## src/rtl/axi_rd_slv.sv

```systemverilog
// -----------------------------------------------------------------------------
// axi_rd_slv
//   Read-only AXI slave endpoint (AR + R channels) with a DEPTH-entry AR queue
//   and incrementing bursts. Every AR is accepted while the queue has room.
//   Bursts whose start address falls inside [BASE_ADDR, BASE_ADDR+RANGE) return
//   OKAY with the beat address as data; all other bursts return DECERR with zero
//   data.
//
// Ports
//   clk, rst_n        clock, asynchronous active-low reset
//   axi_slv_ar*       AR channel: id, start address, len (beats-1), valid/ready
//   axi_slv_r*        R channel: id, data, resp, last, valid/ready
//   axi_slv_q_cnt     number of queued AR entries not yet taken into service
// -----------------------------------------------------------------------------
module axi_rd_slv #(
    parameter int                ID_W      = 4,
    parameter int                ADDR_W    = 32,
    parameter int                DATA_W    = 32,
    parameter int                DEPTH     = 4,
    parameter logic [ADDR_W-1:0] BASE_ADDR = '0,
    parameter logic [ADDR_W:0]   RANGE     = (ADDR_W+1)'('h1000)
) (
    input  logic                       clk,
    input  logic                       rst_n,
    input  logic [ID_W-1:0]            axi_slv_arid,
    input  logic [ADDR_W-1:0]          axi_slv_araddr,
    input  logic [7:0]                 axi_slv_arlen,
    input  logic                       axi_slv_arvalid,
    output logic                       axi_slv_arready,
    output logic [ID_W-1:0]            axi_slv_rid,
    output logic [DATA_W-1:0]          axi_slv_rdata,
    output logic [1:0]                 axi_slv_rresp,
    output logic                       axi_slv_rlast,
    output logic                       axi_slv_rvalid,
    input  logic                       axi_slv_rready,
    output logic [$clog2(DEPTH):0]     axi_slv_q_cnt
);

    localparam int                PTR_W  = $clog2(DEPTH);
    localparam int                CNT_W  = PTR_W + 1;
    localparam logic [ADDR_W-1:0] STRIDE = ADDR_W'(DATA_W / 8);
    localparam logic [1:0]        RESP_OKAY   = 2'b00;
    localparam logic [1:0]        RESP_DECERR = 2'b11;

    typedef enum logic [0:0] {
        ST_IDLE  = 1'b0,
        ST_BURST = 1'b1
    } state_t;

    // Beat address to data word: zero-extend or truncate to DATA_W.
    function automatic logic [DATA_W-1:0] addr_to_data(input logic [ADDR_W-1:0] a);
        return DATA_W'(a);
    endfunction

    // Queue storage and pointers
    logic [ID_W-1:0]   id_mem_q   [DEPTH];
    logic [ADDR_W-1:0] addr_mem_q [DEPTH];
    logic [7:0]        len_mem_q  [DEPTH];
    logic              hit_mem_q  [DEPTH];

    logic [PTR_W-1:0]  wr_ptr_q, wr_ptr_d;
    logic [PTR_W-1:0]  rd_ptr_q, rd_ptr_d;
    logic [CNT_W-1:0]  q_cnt_q, q_cnt_d;

    // Engine state and working registers
    state_t            state_q, state_d;
    logic [7:0]        beat_cnt_q, beat_cnt_d;
    logic [7:0]        len_q, len_d;
    logic              hit_q, hit_d;
    logic [ADDR_W-1:0] beat_addr_q, beat_addr_d;

    // Registered R outputs
    logic [ID_W-1:0]   rid_q, rid_d;
    logic [DATA_W-1:0] rdata_q, rdata_d;
    logic [1:0]        rresp_q, rresp_d;
    logic              rlast_q, rlast_d;
    logic              rvalid_q, rvalid_d;

    logic              arready_s;
    logic              push_s;
    logic              pop_s;
    logic              ar_hit_s;
    logic [ADDR_W-1:0] ar_offset_s;

    assign arready_s   = (q_cnt_q != CNT_W'(DEPTH));
    assign push_s      = axi_slv_arvalid & arready_s;
    assign ar_offset_s = axi_slv_araddr - BASE_ADDR;
    // Only the start address is decoded; a burst running past the window end stays OKAY.
    assign ar_hit_s    = (axi_slv_araddr >= BASE_ADDR) && ({1'b0, ar_offset_s} < RANGE);

    assign axi_slv_arready = arready_s;
    assign axi_slv_q_cnt   = q_cnt_q;
    assign axi_slv_rid     = rid_q;
    assign axi_slv_rdata   = rdata_q;
    assign axi_slv_rresp   = rresp_q;
    assign axi_slv_rlast   = rlast_q;
    assign axi_slv_rvalid  = rvalid_q;

    // Queue entry write on AR handshake
    always_ff @(posedge clk) begin
        if (push_s) begin
            id_mem_q[wr_ptr_q]   <= axi_slv_arid;
            addr_mem_q[wr_ptr_q] <= axi_slv_araddr;
            len_mem_q[wr_ptr_q]  <= axi_slv_arlen;
            hit_mem_q[wr_ptr_q]  <= ar_hit_s;
        end
    end

    // Write pointer and occupancy next-state
    always_comb begin
        wr_ptr_d = wr_ptr_q;
        q_cnt_d  = q_cnt_q;
        if (push_s) begin
            wr_ptr_d = wr_ptr_q + PTR_W'(1);
        end else begin
            wr_ptr_d = wr_ptr_q;
        end
        case ({push_s, pop_s})
            2'b10:   q_cnt_d = q_cnt_q + CNT_W'(1);
            2'b01:   q_cnt_d = q_cnt_q - CNT_W'(1);
            default: q_cnt_d = q_cnt_q;
        endcase
    end

    // R engine next-state and output logic
    always_comb begin
        state_d     = state_q;
        pop_s       = 1'b0;
        rd_ptr_d    = rd_ptr_q;
        beat_cnt_d  = beat_cnt_q;
        len_d       = len_q;
        hit_d       = hit_q;
        beat_addr_d = beat_addr_q;
        rid_d       = rid_q;
        rdata_d     = rdata_q;
        rresp_d     = rresp_q;
        rlast_d     = rlast_q;
        rvalid_d    = rvalid_q;

        case (state_q)
            ST_IDLE: begin
                if (q_cnt_q != CNT_W'(0)) begin
                    pop_s = 1'b1;
                end else begin
                    state_d = ST_IDLE;
                end
            end
            ST_BURST: begin
                if (axi_slv_rready) begin
                    if (!rlast_q) begin
                        beat_cnt_d  = beat_cnt_q + 8'd1;
                        beat_addr_d = beat_addr_q + STRIDE;
                        rdata_d     = hit_q ? addr_to_data(beat_addr_d) : {DATA_W{1'b0}};
                        rlast_d     = ((beat_cnt_q + 8'd1) == len_q);
                    end else if (q_cnt_q != CNT_W'(0)) begin
                        // Zero-bubble hand-over to the next queued burst
                        pop_s = 1'b1;
                    end else begin
                        state_d  = ST_IDLE;
                        rvalid_d = 1'b0;
                        rlast_d  = 1'b0;
                    end
                end else begin
                    // Stall: every R output holds its value
                    state_d = ST_BURST;
                end
            end
            default: begin
                state_d  = ST_IDLE;
                rvalid_d = 1'b0;
                rlast_d  = 1'b0;
            end
        endcase

        // Load the queue head into the working registers and first-beat outputs
        if (pop_s) begin
            rd_ptr_d    = rd_ptr_q + PTR_W'(1);
            state_d     = ST_BURST;
            rvalid_d    = 1'b1;
            rid_d       = id_mem_q[rd_ptr_q];
            len_d       = len_mem_q[rd_ptr_q];
            hit_d       = hit_mem_q[rd_ptr_q];
            beat_cnt_d  = 8'd0;
            beat_addr_d = addr_mem_q[rd_ptr_q];
            rdata_d     = hit_mem_q[rd_ptr_q] ? addr_to_data(addr_mem_q[rd_ptr_q]) : {DATA_W{1'b0}};
            rresp_d     = hit_mem_q[rd_ptr_q] ? RESP_OKAY : RESP_DECERR;
            rlast_d     = (len_mem_q[rd_ptr_q] == 8'd0);
        end else begin
            rd_ptr_d = rd_ptr_q;
        end
    end

    // State, pointer, counter and output registers
    always_ff @(posedge clk or negedge rst_n) begin
        if (!rst_n) begin
            wr_ptr_q    <= {PTR_W{1'b0}};
            rd_ptr_q    <= {PTR_W{1'b0}};
            q_cnt_q     <= {CNT_W{1'b0}};
            state_q     <= ST_IDLE;
            beat_cnt_q  <= 8'd0;
            len_q       <= 8'd0;
            hit_q       <= 1'b0;
            beat_addr_q <= {ADDR_W{1'b0}};
            rid_q       <= {ID_W{1'b0}};
            rdata_q     <= {DATA_W{1'b0}};
            rresp_q     <= 2'b00;
            rlast_q     <= 1'b0;
            rvalid_q    <= 1'b0;
        end else begin
            wr_ptr_q    <= wr_ptr_d;
            rd_ptr_q    <= rd_ptr_d;
            q_cnt_q     <= q_cnt_d;
            state_q     <= state_d;
            beat_cnt_q  <= beat_cnt_d;
            len_q       <= len_d;
            hit_q       <= hit_d;
            beat_addr_q <= beat_addr_d;
            rid_q       <= rid_d;
            rdata_q     <= rdata_d;
            rresp_q     <= rresp_d;
            rlast_q     <= rlast_d;
            rvalid_q    <= rvalid_d;
        end
    end

endmodule

```

## config.mk

```make
export PLATFORM = ihp-sg13g2
export DESIGN_NAME = axi_rd_slv
export DESIGN_NICKNAME = d
export VERILOG_FILES = /design/src/rtl/axi_rd_slv.sv
export SDC_FILE = /design/constraint.sdc
export NUM_CORES = 1
export LEC_CHECK = 0
export BUFFER_PORTS_ARGS = -buffer_cell sg13g2_buf_2
export CAP_MARGIN = 20
export CELL_PAD_IN_SITES_DETAIL_PLACEMENT = 1
export CELL_PAD_IN_SITES_GLOBAL_PLACEMENT = 1
export CORE_MARGIN = 20
export CORE_UTILIZATION = 35
export CTS_CLUSTER_SIZE = 8
export DETAILED_ROUTE_END_ITERATION = 7
export GPL_ROUTABILITY_DRIVEN = 0
export HOLD_SLACK_MARGIN = 0.1
export PLACE_DENSITY_LB_ADDON = 0.1
export SLEW_MARGIN = 20
export SYNTH_ARGS = -nofsm -noshare
export SYNTH_HDL_FRONTEND = slang
export SYNTH_SLANG_ARGS = --single-unit
```

## constraint.sdc

```tcl
create_clock -name clk -period 1.9 [get_ports clk]
set_clock_uncertainty 0.1 [all_clocks]
set_input_delay 0.095 -clock clk [delete_from_list [all_inputs] [get_ports clk]]
set_output_delay 0.095 -clock clk [all_outputs]
set_load 0.1 [all_outputs]
```

## ihp-sg13g2_excerpts/config.mk

```make
# From ihp-sg13g2/config.mk (excerpt)
# A value set with ?= is a default, which the design's own settings replace.
export DONT_USE_CELLS += \
sg13g2_lgcp_1 \
sg13g2_sighold \
sg13g2_slgcp_1 \
sg13g2_dfrbp_2
export IO_PLACER_V ?= Metal2
export IO_PLACER_H ?= Metal3
export CORE_MARGIN ?= 17.5
export PLACE_DENSITY ?= 0.65
export MIN_ROUTING_LAYER    ?= Metal2
export MAX_ROUTING_LAYER    ?= Metal5
```

## ihp-sg13g2_excerpts/tech.lef

```lef
# From ihp-sg13g2/lef/sg13g2_tech.lef (excerpt)
LAYER Metal1
  TYPE ROUTING ;
  DIRECTION HORIZONTAL ;
  PITCH 0.42 ;
  WIDTH 0.16 ;
END Metal1
LAYER Metal2
  TYPE ROUTING ;
  DIRECTION VERTICAL ;
  PITCH 0.48 ;
  WIDTH 0.20 ;
END Metal2
LAYER Metal3
  TYPE ROUTING ;
  DIRECTION HORIZONTAL ;
  PITCH 0.42 ;
  WIDTH 0.20 ;
END Metal3
LAYER Metal4
  TYPE ROUTING ;
  DIRECTION VERTICAL ;
  PITCH 0.48 ;
  WIDTH 0.20 ;
END Metal4
LAYER Metal5
  TYPE ROUTING ;
  DIRECTION HORIZONTAL ;
  PITCH 0.42 ;
  WIDTH 0.20 ;
END Metal5
# From ihp-sg13g2/lef/sg13g2_stdcell.lef (excerpt)
SITE CoreSite
  CLASS CORE ;
  SIZE 0.48 BY 3.78 ;
END CoreSite
```

## ihp-sg13g2_excerpts/setRC.tcl

```tcl
# From ihp-sg13g2/setRC.tcl (excerpt)
# Resistance in kohm and capacitance in pF, per um of wire. Final timing uses extracted values instead.
set_layer_rc -layer Metal2 -resistance 2.53519E-03 -capacitance 1.69121E-04
set_layer_rc -layer Metal3 -resistance 1.54329E-03 -capacitance 1.82832E-04
set_layer_rc -layer Metal4 -resistance 6.31424E-04 -capacitance 1.66454E-04
set_layer_rc -layer Metal5 -resistance 6.84051E-04 -capacitance 8.57431E-05
set_wire_rc -signal -resistance 2.07259E-03 -capacitance 1.73072E-04
set_wire_rc -clock -resistance 2.48603E-03 -capacitance 1.44812E-04
```

## ihp-sg13g2_excerpts/cells.lib

```liberty
/* Excerpt of the cell library that the flow read, with its values unchanged. Cells: for some kinds
   of gate, the type with the most instances after synthesis of the first run. Some cells of the
   worst setup path after layout of the first run are included. Delay tables are given for some arcs
   of that path. Where several tables fit an arc's edges, the slowest sets its delay; tables that
   set no delay on this path are left out. Further tables are examples, with their first few index
   points only. Everything else is left out. */
/* ihp-sg13g2/lib/sg13g2_stdcell_typ_1p20V_25C.lib */
library (sg13g2_stdcell_typ_1p20V_25C) {
  delay_model : table_lookup;
  capacitive_load_unit (1,pf);
  leakage_power_unit : "1pW";
  time_unit : "1ns";
  voltage_unit : "1V";
  nom_temperature : 25;
  nom_voltage : 1.2;
  operating_conditions (sg13g2_stdcell_typ_1p20V_25C) {
    process : 1;
    temperature : 25;
    voltage : 1.2;
  }
  lu_table_template (TIMING_DELAY_7x7ds1) {
    variable_1 : input_net_transition;
    variable_2 : total_output_net_capacitance;
  }
  power_lut_template (passive_POWER_7x1ds1) {
    variable_1 : input_transition_time;
  }
  cell (sg13g2_a21o_1) {
    area : 12.7008;
    pin (X) {
      direction : "output";
      function : "((A1*A2)+B1)";
      max_capacitance : 0.3;
      timing () {
        related_pin : "B1";
        timing_sense : positive_unate;
        timing_type : combinational;
        when : "(A1 * !A2)";
        cell_rise (TIMING_DELAY_7x7ds1) {
          index_1 ("0.0186, 0.0966, 0.174, 0.3294, 0.6408, 1.263, 2.5074");
          index_2 ("0.001, 0.0234, 0.039, 0.0648, 0.108, 0.18, 0.3");
          values ( \
            "0.0528939, 0.119182, 0.162454, 0.234033, 0.353477, 0.552233, 0.883901", \
            "0.0869486, 0.154797, 0.198204, 0.269648, 0.389098, 0.588219, 0.919637", \
            "0.1082, 0.178382, 0.221807, 0.293328, 0.412742, 0.611809, 0.94361", \
            "0.137853, 0.21279, 0.256154, 0.327663, 0.447181, 0.64617, 0.977618", \
            "0.178423, 0.263195, 0.306937, 0.377996, 0.497731, 0.696729, 1.02797", \
            "0.22932, 0.331993, 0.376173, 0.446838, 0.56613, 0.765371, 1.09687", \
            "0.294517, 0.42102, 0.470715, 0.5439, 0.663556, 0.86313, 1.19448" \
          );
        }
      }
    }
    pin (A1) {
      direction : "input";
      capacitance : 0.00271758;
      rise_capacitance : 0.00270998;
      fall_capacitance : 0.00272519;
    }
    pin (A2) {
      direction : "input";
      capacitance : 0.00280734;
      rise_capacitance : 0.00285139;
      fall_capacitance : 0.00276328;
    }
    pin (B1) {
      direction : "input";
      capacitance : 0.00263163;
      rise_capacitance : 0.00269596;
      fall_capacitance : 0.00256731;
    }
  }
  cell (sg13g2_a21oi_1) {
    area : 9.072;
    cell_leakage_power : 114.477;
    pin (Y) {
      direction : "output";
      function : "!((A1*A2)+B1)";
      max_capacitance : 0.3;
    }
    pin (A1) {
      direction : "input";
      capacitance : 0.00301392;
      rise_capacitance : 0.00298592;
      fall_capacitance : 0.00304192;
    }
    pin (A2) {
      direction : "input";
      capacitance : 0.00304949;
      rise_capacitance : 0.00309582;
      fall_capacitance : 0.00300316;
    }
    pin (B1) {
      direction : "input";
      capacitance : 0.00287829;
      rise_capacitance : 0.0029488;
      fall_capacitance : 0.00280779;
    }
  }
  cell (sg13g2_and2_1) {
    area : 9.072;
    pin (X) {
      direction : "output";
      function : "(A*B)";
      max_capacitance : 0.3;
      timing () {
        related_pin : "B";
        timing_sense : positive_unate;
        timing_type : combinational;
        cell_rise (TIMING_DELAY_7x7ds1) {
          index_1 ("0.0186, 0.0966, 0.174, 0.3294, 0.6408, 1.263, 2.5074");
          index_2 ("0.001, 0.0234, 0.039, 0.0648, 0.108, 0.18, 0.3");
          values ( \
            "0.0708644, 0.139707, 0.183297, 0.254913, 0.374553, 0.573992, 0.906072", \
            "0.101782, 0.171414, 0.21506, 0.286705, 0.406499, 0.60576, 0.938076", \
            "0.12286, 0.19369, 0.237393, 0.309169, 0.428788, 0.628273, 0.960245", \
            "0.153264, 0.226618, 0.270243, 0.341977, 0.461873, 0.661303, 0.993491", \
            "0.194895, 0.275986, 0.319144, 0.390797, 0.510158, 0.709518, 1.04161", \
            "0.249501, 0.343695, 0.388548, 0.460117, 0.57928, 0.778562, 1.11102", \
            "0.321032, 0.436225, 0.485923, 0.559083, 0.679413, 0.879465, 1.2122" \
          );
        }
      }
    }
    pin (A) {
      direction : "input";
      capacitance : 0.00254256;
      rise_capacitance : 0.00254437;
      fall_capacitance : 0.00254074;
    }
    pin (B) {
      direction : "input";
      capacitance : 0.00253612;
      rise_capacitance : 0.0025895;
      fall_capacitance : 0.00248274;
    }
  }
  cell (sg13g2_dfrbpq_1) {
    area : 48.9888;
    cell_leakage_power : 510.516;
    pin (Q) {
      direction : "output";
      function : "IQ";
      max_capacitance : 0.3;
    }
    pin (CLK) {
      direction : "input";
      capacitance : 0.00276968;
      rise_capacitance : 0.00296935;
      fall_capacitance : 0.00253673;
      internal_power () {
        rise_power (passive_POWER_7x1ds1) {
          index_1 ("0.0186, 0.0966, 0.174");
          values ( \
            "0.0110468, 0.0106605, 0.0106869" \
          );
        }
      }
    }
    pin (D) {
      direction : "input";
      capacitance : 0.00141962;
      rise_capacitance : 0.00140953;
      fall_capacitance : 0.00142972;
    }
    pin (RESET_B) {
      direction : "input";
      capacitance : 0.00508666;
      rise_capacitance : 0.00509659;
      fall_capacitance : 0.00507838;
    }
    ff (IQ,IQN) {
      clear : "RESET_B'";
      clocked_on : "CLK";
      next_state : "D";
    }
  }
  cell (sg13g2_mux2_1) {
    area : 18.144;
    cell_leakage_power : 246.339;
    pin (X) {
      direction : "output";
      function : "(!S*A0)+(S*A1)";
      max_capacitance : 0.3;
    }
    pin (A0) {
      direction : "input";
      capacitance : 0.00278055;
      rise_capacitance : 0.00282301;
      fall_capacitance : 0.00273808;
    }
    pin (A1) {
      direction : "input";
      capacitance : 0.00288461;
      rise_capacitance : 0.0029269;
      fall_capacitance : 0.00284232;
    }
    pin (S) {
      direction : "input";
      capacitance : 0.00505031;
      rise_capacitance : 0.00509659;
      fall_capacitance : 0.00500403;
    }
  }
  cell (sg13g2_o21ai_1) {
    area : 9.072;
    cell_leakage_power : 126.64;
    pin (Y) {
      direction : "output";
      function : "!((A1+A2)*B1)";
      max_capacitance : 0.3;
    }
    pin (A1) {
      direction : "input";
      capacitance : 0.00337155;
      rise_capacitance : 0.00346418;
      fall_capacitance : 0.00327892;
    }
    pin (A2) {
      direction : "input";
      capacitance : 0.0033406;
      rise_capacitance : 0.00352754;
      fall_capacitance : 0.00315366;
    }
    pin (B1) {
      direction : "input";
      capacitance : 0.00320963;
      rise_capacitance : 0.00329962;
      fall_capacitance : 0.00311964;
    }
  }
}
```

# ---- After elaboration in Yosys (flattened, before gate mapping)
# Memories as Yosys holds them, arrays and structs flattened. A register that Yosys moved wholly into a read port is not among the register bits.
# Index checks and enable logic that the tools add are counted.
dict set report totals {
  reg_bits 93
  mem_bits_rw 180
  inputBits 48
  out_inout_bits 44
  n_memories 4
}
# memory depth width rd rd_clocked_by_memory_dff write_ports line
set mem_list {}
lappend mem_list {addr_mem_q 4 32 1 0 1 57} ;# logic [ADDR_W-1:0] addr_mem_q [DEPTH];
lappend mem_list {len_mem_q 4 8 1 0 1 58} ;# logic [7:0] len_mem_q [DEPTH];
lappend mem_list {id_mem_q 4 4 1 1 1 56} ;# logic [ID_W-1:0] id_mem_q [DEPTH];
lappend mem_list {hit_mem_q 4 1 1 0 1 59} ;# logic hit_mem_q [DEPTH];
dict set report classes {
  add_sub_neg 6
  n_lt_le_gt_ge 1
  n_eq_ne 6
  muxes 35
  bitwise_logic 2
  reduce_logical 10
}
# cell count
set ops {}
lappend ops {{32-bit 2-to-1 mux} 10}
lappend ops {{32-bit by 3-bit adder with 32-bit output, second input constant} 1}
lappend ops {{32-bit by 13-bit less-than comparator with 1-bit output, second input constant} 1}
lappend ops {{8-bit 2-to-1 mux} 4}
lappend ops {{1-bit 2-to-1 mux} 17}
lappend ops {{8-bit by 1-bit adder with 8-bit output, second input constant} 1}
lappend ops {{8-bit == test} 1}
lappend ops {{8-bit logical NOT} 1}
lappend ops {{2-bit nonzero test} 4}
lappend ops {{3-bit one-hot mux with 2 select lines} 1}
lappend ops {{2-bit by 1-bit adder with 2-bit output, second input constant} 2}
lappend ops {{1-bit one-hot mux with 2 select lines} 2}
lappend ops {{4-bit AND reduction} 1}
lappend ops {{3-bit by 1-bit adder with 3-bit output, second input constant} 1}
lappend ops {{3-bit inequality test, second input constant} 1}
lappend ops {{3-bit AND reduction} 1}
lappend ops {{3-bit nonzero test} 1}
lappend ops {{3-bit by 1-bit subtractor with 3-bit output, second input constant} 1}
lappend ops {{2-bit by 1-bit == test with 1-bit output, second input constant} 1}
lappend ops {{2-bit == test, second input constant} 1}
lappend ops {{2-bit 2-to-1 mux} 1}
lappend ops {{2-bit by 1-bit inequality test with 1-bit output, second input constant} 1}
lappend ops {{2-bit inequality test, second input constant} 1}
lappend ops {{2-bit AND reduction} 1}
lappend ops {{other kinds (3)} 3}

# ---- Longest topological paths before layout
# Gate-level depths: netlist of the first run.
dict set report logic_depth {
  word_depth 7
  depth_mapped 10
}

# ---- Least setup slack after synthesis of the first run
# OpenSTA, ideal clock, no wires.
dict set report synth_timing {
  path_kind {register to register}
  start {reg q_cnt_q[2] (netlist: axi_slv_q_cnt[2])}
  end {mem addr_mem_q[1][0]}
  setup_ps 122
  arrival_time_ps 2010
  slack_ps -332
  path_stages_with_launch 10
  path_buffers 4
  synth_period_minus_slack_ps 2232
  path_cell_list {dfrbpq_1 > buf_1 > nand2_1 > and2_1 > buf_1 > nand2_1 > or2_1 > buf_2 > buf_2 > mux2_1}
}
dict set report synth_via {
  elab_chain_cells 4
}
# item line
set synth_lines {}
lappend synth_lines {{start, declared} 63} ;# logic [CNT_W-1:0] q_cnt_q, q_cnt_d;
lappend synth_lines {{start signal, assigned} 198} ;# q_cnt_q <= {CNT_W{1'b0}};
lappend synth_lines {{start signal, assigned} 212} ;# q_cnt_q <= q_cnt_d;
lappend synth_lines {{3-bit inequality test} 85} ;# assign arready_s = (q_cnt_q != CNT_W'(DEPTH));
lappend synth_lines {{net axi_slv_arready} 29} ;# output logic axi_slv_arready,
lappend synth_lines {{1-bit AND} 86} ;# assign push_s = axi_slv_arvalid & arready_s;
lappend synth_lines {{1-bit 2-to-1 mux} 101} ;# if (push_s) begin
lappend synth_lines {{1-bit 2-to-1 mux (not written as such)} 103} ;# addr_mem_q[wr_ptr_q] <= axi_slv_araddr;
lappend synth_lines {{end, declared} 57}
# The timed path passes the listed nets, and every way through them passes these cells.

# ---- Final worst setup path of the first run
dict set report layout_timing {
  start {reg q_cnt_q[2] (netlist: axi_slv_q_cnt[2])}
  end {reg rdata_q[17] (netlist: axi_slv_rdata[17])}
}
dict set report layout_via {
  elab_chain_cells 7
}
# item line
set layout_lines {}
lappend layout_lines {{3-bit nonzero test (*)} {142, 155}}
lappend layout_lines {{1-bit 2-to-1 mux (*)} {142, 155}}
lappend layout_lines {{1-bit 2-to-1 mux} 150} ;# if (!rlast_q) begin
lappend layout_lines {{1-bit 2-to-1 mux} 149} ;# if (axi_slv_rready) begin
lappend layout_lines {{1-bit one-hot mux with 2 select lines (*)} 140} ;# case (state_q)
lappend layout_lines {{2-bit by 1-bit inequality test with 1-bit output (no source line) / 2-bit nonzero test (equally long branches)} --}
lappend layout_lines {{3-bit AND reduction (no source line)} --}
lappend layout_lines {{end signal, assigned} 205} ;# rdata_q <= {DATA_W{1'b0}};
lappend layout_lines {{end signal, assigned} 219} ;# rdata_q <= rdata_d;
lappend layout_lines {{end, declared} 74} ;# logic [DATA_W-1:0] rdata_q, rdata_d;
# Every way passes the cells marked *; elsewhere a longest branch is shown, timed or not.
# A chain may end at the register's enable or synchronous reset.

# ---- Use of the excerpt's cells after synthesis of the first run
# cell_type count total_area_um2
set synth_cell_usage {}
lappend synth_cell_usage {dfrbpq_1 276 13520.9}
lappend synth_cell_usage {mux2_1 196 3556.2}
lappend synth_cell_usage {o21ai_1 72 653.2}
lappend synth_cell_usage {a21oi_1 57 517.1}
lappend synth_cell_usage {and2_1 19 172.4}
lappend synth_cell_usage {a21o_1 4 50.8}
lappend synth_cell_usage {{types not in the excerpt (27)} 446 5411.0}
lappend synth_cell_usage {total 1070 23881.6}

# ---- Worst setup path after layout of the first run, arc by arc
# Extracted parasitics: loads include the wires, and delays are computed at the effective capacitance, not at the whole load.
dict set report layout_launch {
  path_kind {register to register}
  launch_clock_arrival_ns 0.3068
}
# cell_type arc edges input_wire_delay_ns input_slew_ns load_pF cell_delay_ns
set layout_arcs {}
lappend layout_arcs {dfrbpq_2 {CLK to Q} {rise to fall} 0.0000 0.0257 0.0438 0.2281}
lappend layout_arcs {nor3_2 {B to Y} {fall to rise} 0.0004 0.0799 0.0286 0.2093}
lappend layout_arcs {a21o_1 {B1 to X} {rise to rise} 0.0003 0.2092 0.0433 0.2409}
lappend layout_arcs {and2_1 {B to X} {rise to rise} 0.0014 0.1829 0.0230 0.1941}
lappend layout_arcs {buf_2 {A to X} {rise to rise} 0.0001 0.1031 0.0658 0.1924}
lappend layout_arcs {buf_1 {A to X} {rise to rise} 0.0029 0.1402 0.0298 0.1792}
lappend layout_arcs {a22oi_1 {B1 to Y} {rise to fall} 0.0003 0.1279 0.0092 0.1119}
lappend layout_arcs {a21oi_1 {B1 to Y} {fall to rise} 0.0002 0.0870 0.0044 0.0893}
dict set report layout_capture {
  arrival_time_ns 1.7577
  required_ns 1.9869
  slack_ns 0.2293
}

==> results of run 1 <==
per-stage QoR:
stage / cells / hold slack [ns]
floorplan: 1249 / 0.09201
global placement: 1388 / 0.1717
detailed placement: 1388 / 0.1775
CTS: 1485 / 0.1854
global route: 1485 / 0.2013
finish: 1485 / 0.1821
where the power goes:
| part | total, µW | internal (µW) | switching (µW) |
|---|---|---|---|
| registers | 12700 | 11600 | 1100 |
| logic | 7680 | 3580 | 4100 |
| clock network | 5190 | 3400 | 1790 |
kinds of logic after synthesis:
group / Yosys count / share of synthesized area [%]
flops: 276 / 56.62
mux: 241 / 22.07
simple gates: 212 / 7.939
compound gates: 171 / 6.870
buf+inv: 126 / 3.860
xor+xnor: 43 / 2.614
other cells: 1 / 0.03039
final cells by class:
cell class                 instances  area share, %
tie                              180          4.466
multi-input combinational        667          32.26
timing repair buffer             268          9.254
clock buffer                      49          6.928
clock inverter                     1        0.03721
inverter                          44         0.8187
sequential                       276          46.24
worst min path at each step:
stage / start / endpoint / slack [ns] / cells after the start
final: axi_slv_rdata[0] / axi_slv_rdata[0] / 0.18 / 2
after global routing: axi_slv_rdata[21] / axi_slv_rdata[21] / 0.20 / 2
after CTS: axi_slv_rdata[0] / axi_slv_rdata[0] / 0.19 / 2
after detailed placement: axi_slv_rdata[0] / axi_slv_rdata[0] / 0.18 / 2
after global placement: axi_slv_rdata[4] / axi_slv_rdata[4] / 0.17 / 2
after floorplan: rst_n / axi_slv_rdata[0] / 0.09 / 0
sequential cells by signal, summed over array words and instances (netlist names):
register        flops
addr_mem_q        128
axi_slv_rdata      32
beat_addr_q        32
len_mem_q          32
id_mem_q           16
beat_cnt_q          8
len_q               8
axi_slv_rid         4
hit_mem_q           4
axi_slv_q_cnt       3
rd_ptr_q            2
wr_ptr_q            2
axi_slv_rlast       1
axi_slv_rresp       1
axi_slv_rvalid      1
hit_q               1
state_q             1
tightest hold or removal path: stages, from the launching register on:
cell	delay, ns
dfrbpq_1	0.17
nand2_1	0.04
o21ai_1	0.04
layout by cell type (no fill, tap or decap), types with 10 or more instances in the layout:
master,count
buf_1,99
and2_1,19
buf_16,40
nor2_1,41
xnor2_1,35
o21ai_1,72
buf_8,15
nand2b_1,13
a22oi_1,36
nand3_1,22
mux4_1,45
nor3_1,10
nand2_1,49
nand4_1,16
dlygate4sd3_1,47
nor4_1,10
a21oi_1,57
tiehi,180
buf_2,111
mux2_1,196
inv_1,44
dfrbpq_1,273
Yosys cell counts, types with 16 or more instances:
master / n / share of area, %
a21oi_1: 57 / 2.2
a22oi_1: 36 / 1.6
and2_1: 19 / 0.72
buf_1: 48 / 1.5
buf_2: 31 / 1.2
dfrbpq_1: 276 / 57
inv_1: 44 / 1.0
mux2_1: 196 / 15
mux4_1: 45 / 7.2
nand2_1: 50 / 1.5
nand3_1: 22 / 0.84
nand4_1: 16 / 0.73
nor2_1: 41 / 1.2
o21ai_1: 72 / 2.7
xnor2_1: 35 / 2.1
what timing repair did:
item	CTS	global route
setup buffers	0	0
resized for setup	0	0
hold endpoints to repair	190	0
hold buffers	47	0
metal layers:
metal   global-route usage (%)  vias up  part of all wire [%]
Metal3                   12.07       31                    46
Metal5                       0        -                     0
Metal4                       0        0                  0.59
Metal1                       -     4757                     -
Metal2                   17.21     4054                    53
==> impl_metrics.py, run 1 <==
metrics = {
    "drt": {
        "dr_total_vias": 8842,
        "ant_nets": 0,
        "drt_pass1_iterations": 4,
        "finalWirelength_mm": 49.39,
        "drc": 0,
        "via_per_inst": 5.954,
        "routedLengthmetal2_mm": 26.28,
        "wl_metal4_um": 292,
        "wl_metal3_mm": 22.81,
        "drt_iter0_drc": 293,
        "wl_per_cell_um": 33.26,
    },
    "power_and_ir_drop": {
        "power_density_nw_per_um2": 872.8,
        "total_power_uw": 25530,
        "vdd_ir_drop_max_mv": 9.981,
        "leakagePower_uw": 2.459,
    },
    "logic_synthesis": {
        "avgSynthCellArea_um2": 22.32,
        "ys_warn_count": 1,
        "synth_cells": 1070,
        "ys.flop_type": "dfrbpq_1",
        "yosysSeqAreaShare_pct": 56.62,
        "ys_types": 33,
        "ys_ff_latch": 276,
        "syn_area_um2": 23880,
    },
    "worst_setup_path": {
        "cp_slowest_cell": "a21o_1",
        "crit_end": "axi_slv_rdata[17]",
        "cp.depth": 7,
        "cp_data_required_time_ns": 1.99,
        "crit_chain": "nor3_2, a21o_1, and2_1, buf_2, buf_1, a22oi_1, a21oi_1",
        "path_delay_family": "compound AO/OA/AOI/OAI gates",
        "crit_buf_inv": 2,
        "endpoint_kind": "flip-flop",
        "slowest_delay_ns": 0.24,
        "r2r_slack_ns": 0.23,
        "critical_path.startpoint": "axi_slv_q_cnt[2]",
        "crit_type": "flip-flop to flip-flop",
        "path_max_fanout": 7,
        "worst_ep_arrival_time_ns": 1.76,
        "rr_worst_depth": 7,
        "r2r-end": "axi_slv_rdata[17]",
        "timing.rr.start": "axi_slv_q_cnt[2]",
        "critPathLaunchType": "flip-flop",
    },
    "timing": {
        "drv_fanout": 0,
        "hold_viol": 0,
        "setup_viol": 0,
        "tns_ns": 0,
        "clock.fmax_mhz": 598.5,
        "grt_setup_unrepaired": "false",
        "slew_violations": 0,
        "worst_pin_slew_ns": 0.3362,
        "setup_slack_ns": 0.2293,
        "final_period_minus_worst_setup_slack_ns": 1.671,
        "fin_crit_sh_pct": 87.93,
        "slew_headroom_pct": 86.59,
    },
    "place": {
        "dp_slack_ns": 0.2042,
        "port_buffers": 91,
        "dpl-instance-area_um2": 26450,
        "hpwl_mm": 38.52,
    },
    "layout": {
        "fillers": 4232,
        "nets": 1529,
        "drive_above_1_share_pct": 12.26,
        "antennaDiodeCount": 0,
        "regArea_um2": 13530,
        "final_util_pct": 43.67,
        "area_delta_synth_final_pct": 22.49,
        "multi_input_area_um2": 9437,
        "finish.instance_area_um2": 29250,
    },
    "global_route": {
        "grt_overflow": 0,
        "grt_pass1_wl_mm": 75.27,
        "grtUsageTotal_pct": 7.200,
        "grt_pass1_vias": 10080,
        "antenna_found_initial": 0,
        "grt_max_degree": 9,
    },
    "clock_tree": {
        "cts_tree": "done",
        "cts_root_buf": "buf_8",
        "clk_latency_ns": 0.32,
        "clk_pin_slew_worst_paths_ns": 0.03,
        "htreeDepth": 3,
        "clk_path_buf_depth": 3,
        "cts_buffers": 44,
        "cts_num_sinks": 276,
    },
    "floorplanning": {
        "die_x_um": 301.2,
        "core_um2": 66990,
        "io_pins": 92,
        "die_y_um": 301.2,
        "initial_utilization_pct": 35.65,
        "dieArea_um2": 90730,
        "rows": 68,
        "tap_cells": 0,
    },
    "outcome": {
        "outcome": "finished clean",
    },
    "hold_path": {
        "hold_path.class": "flip-flop to flip-flop",
    },
    "run": {
        "cap_violations": 0,
    },
}
Power figures use the tool's default switching activity.
==> run 2: changes to the inputs <==
--- a/config.mk
+++ b/config.mk
@@ -11,5 +11,5 @@
 export CELL_PAD_IN_SITES_GLOBAL_PLACEMENT = 1
 export CORE_MARGIN = 20
-export CORE_UTILIZATION = 35
+export CORE_UTILIZATION = 51
 export CTS_CLUSTER_SIZE = 8
 export DETAILED_ROUTE_END_ITERATION = 7
==> constraint.sdc (replaced) <==
create_clock -name clk -period 1.9 [get_ports clk]
set_clock_uncertainty 0.1 [all_clocks]
set_input_delay 0.19 -clock clk [delete_from_list [all_inputs] [get_ports clk]]
set_output_delay 0.19 -clock clk [all_outputs]
set_load 0.1 [all_outputs]
==> run 2 against run 1 <==
- clock power about the same
- die area down 28%
- wire length down 0.51%
- worst setup slack worse by 0.096 ns
- global-route usage up 2.7 points
- utilization up 20 points
- critical path type unchanged
- largest cell class unchanged
- highest routed layer is now Metal5
==> impl_metrics.py, run 2 (synthesized netlist as in run 1, its figures left out) <==
metrics = {
    "timing": {
        "tns_ns": 0,
        "hold_viol": 0,
        "drv_fanout": 0,
        "slew_headroom_pct": 84.65,
        "grt_setup_unrepaired": "false",
        "setup_viol": 0,
        "fin_crit_sh_pct": 92.98,
        "final_period_minus_worst_setup_slack_ns": 1.767,
        "worst_pin_slew_ns": 0.3848,
        "slew_violations": 0,
        "clock.fmax_mhz": 566.1,
    },
    "layout": {
        "drive_above_1_share_pct": 12.58,
        "finalNonFillerCells": 1478,
        "nets": 1522,
        "area_delta_synth_final_pct": 22.28,
        "antennaDiodeCount": 0,
        "top_register": "addr_mem_q",
        "layout.cells.most_common_list": "dfrbpq_1 (273), mux2_1 (196), tiehi (180)",
        "largest_reg_flops": 128,
        "final_common_cell": "dfrbpq_1",
    },
    "drt": {
        "drc": 0,
        "drt_iter0_drc": 411,
        "wl_per_cell_um": 33.24,
        "dr_total_vias": 9200,
        "ant_nets": 0,
        "via_per_inst": 6.225,
        "finalWirelength_mm": 49.14,
        "drt_pass1_iterations": 4,
    },
    "power_and_ir_drop": {
        "switching_share_pct": 27.48,
        "switching_power_uw": 7027,
        "leakagePower_uw": 1.120,
        "combPwrFrac_pct": 30.0,
        "vdd_ir_drop_max_mv": 9.733,
        "power_density_nw_per_um2": 875.5,
        "intPower_uw": 18540,
        "p_seq_share_pct": 49.9,
        "p_clk_share_pct": 20.2,
    },
    "place": {
        "hpwl_mm": 37.40,
        "port_buffers": 91,
        "dpl.cell_count": 1380,
    },
    "clock_tree": {
        "clk_pin_slew_worst_paths_ns": 0.03,
        "htreeDepth": 3,
        "post_cts_resized": 0,
        "cts_buffers": 44,
        "cts_num_sinks": 276,
        "clk_path_buf_depth": 3,
        "clk_latency_ns": 0.31,
        "cts_tree": "done",
        "cts_root_buf": "buf_8",
    },
    "worst_setup_path": {
        "timing.rr.start": "beat_addr_q[15]",
        "critPathLaunchType": "flip-flop",
        "rr_worst_depth": 7,
        "cp_data_required_time_ns": 1.99,
        "path_max_fanout": 5,
        "crit_type": "flip-flop to flip-flop",
        "worst_ep_arrival_time_ns": 1.85,
        "r2r-end": "beat_addr_q[29]",
        "r2r_slack_ns": 0.13,
        "endpoint_kind": "flip-flop",
    },
    "global_route": {
        "antenna_found_initial": 0,
        "grt_pass1_wl_mm": 75.60,
        "grt_overflow": 0,
        "grt_pass1_vias": 10160,
        "grtUsageTotal_pct": 9.886,
        "grt_max_degree": 9,
    },
    "floorplanning": {
        "initial_utilization_pct": 52.23,
        "core_um2": 45720,
        "die_x_um": 256.4,
        "rows": 56,
        "dieArea_um2": 65740,
        "tap_cells": 0,
        "io_pins": 92,
        "die_y_um": 256.4,
    },
    "hold_path": {
        "hold_path.class": "input port to asynchronous set/reset pin",
    },
    "outcome": {
        "outcome": "finished clean",
    },
    "run": {
        "cap_violations": 0,
    },
}
[run 2: through the flow]
stage / total power [µW] / area (µm²) / setup WS (ns) / hold slack (ns) / utilization [%]
after floorplan: 18220 / 25190 / 0.04171 / 0.1824 / -
after global placement: 20180 / 26400 / 0.1212 / 0.1719 / 57.74
after detailed placement: 20420 / 26400 / 0.09183 / 0.1762 / 57.74
after CTS: 25690 / 29190 / 0.07982 / 0.1398 / 63.84
after global routing: 26620 / 29200 / 0.03797 / 0.1358 / 63.87
final: 25570 / 29200 / 0.1334 / 0.1803 / 63.87
[run 2: power by group through the flow]
stage / sequential, µW / clock [µW] / combinational [µW]
finish: 12800 / 5160 / 7660
global route: 13000 / 5390 / 8230
CTS: 12800 / 5190 / 7720
detailed placement: 12800 / 0 / 7600
global placement: 12700 / 0 / 7430
floorplan: 13500 / 0 / 4680
[run 2: worst max-delay path, stage by stage (launching register included)]
cell and delay [ns]:
dfrbpq_1 0.24, nand4_1 0.33, nor3_2 0.29, nand4_1 0.25, buf_1 0.14, a21oi_1 0.09, nor2_1 0.05, or3_1 0.15
[run 2: layout make-up]
cell class                 instances  area [µm²]
fill                            2593       16520
sequential                       276       13530
multi-input combinational        667        9437
timing repair buffer             261        2658
clock buffer                      49        2027
tie                              180        1306
inverter                          44       239.5
clock inverter                     1       10.89
[run 2: how the worst max path moves through the flow]
stage / start / endpoint / slack, ns / depth (start not counted)
after floorplan: axi_slv_q_cnt[1] / addr_mem_q[1][0] / 0.04 / 10
after global placement: beat_addr_q[2] / axi_slv_rdata[13] / 0.12 / 7
after detailed placement: beat_addr_q[2] / axi_slv_rdata[13] / 0.09 / 7
after CTS: beat_addr_q[2] / axi_slv_rdata[13] / 0.08 / 7
after global routing: beat_addr_q[19] / beat_addr_q[30] / 0.04 / 6
final: beat_addr_q[15] / beat_addr_q[29] / 0.13 / 7
[run 2: per-layer routing]
metal	track usage, %	vias to the layer above	routed length, µm
Metal1	-	4739	-
Metal2	25.35	4345	27390
Metal3	15.21	112	20990
Metal4	0.08641	4	740
Metal5	0	-	8
[run 2: timing repair]
action	CTS	global route
setup endpoints to repair	0	4
setup buffers	0	2
hold endpoints to repair	180	0
hold buffers	46	0
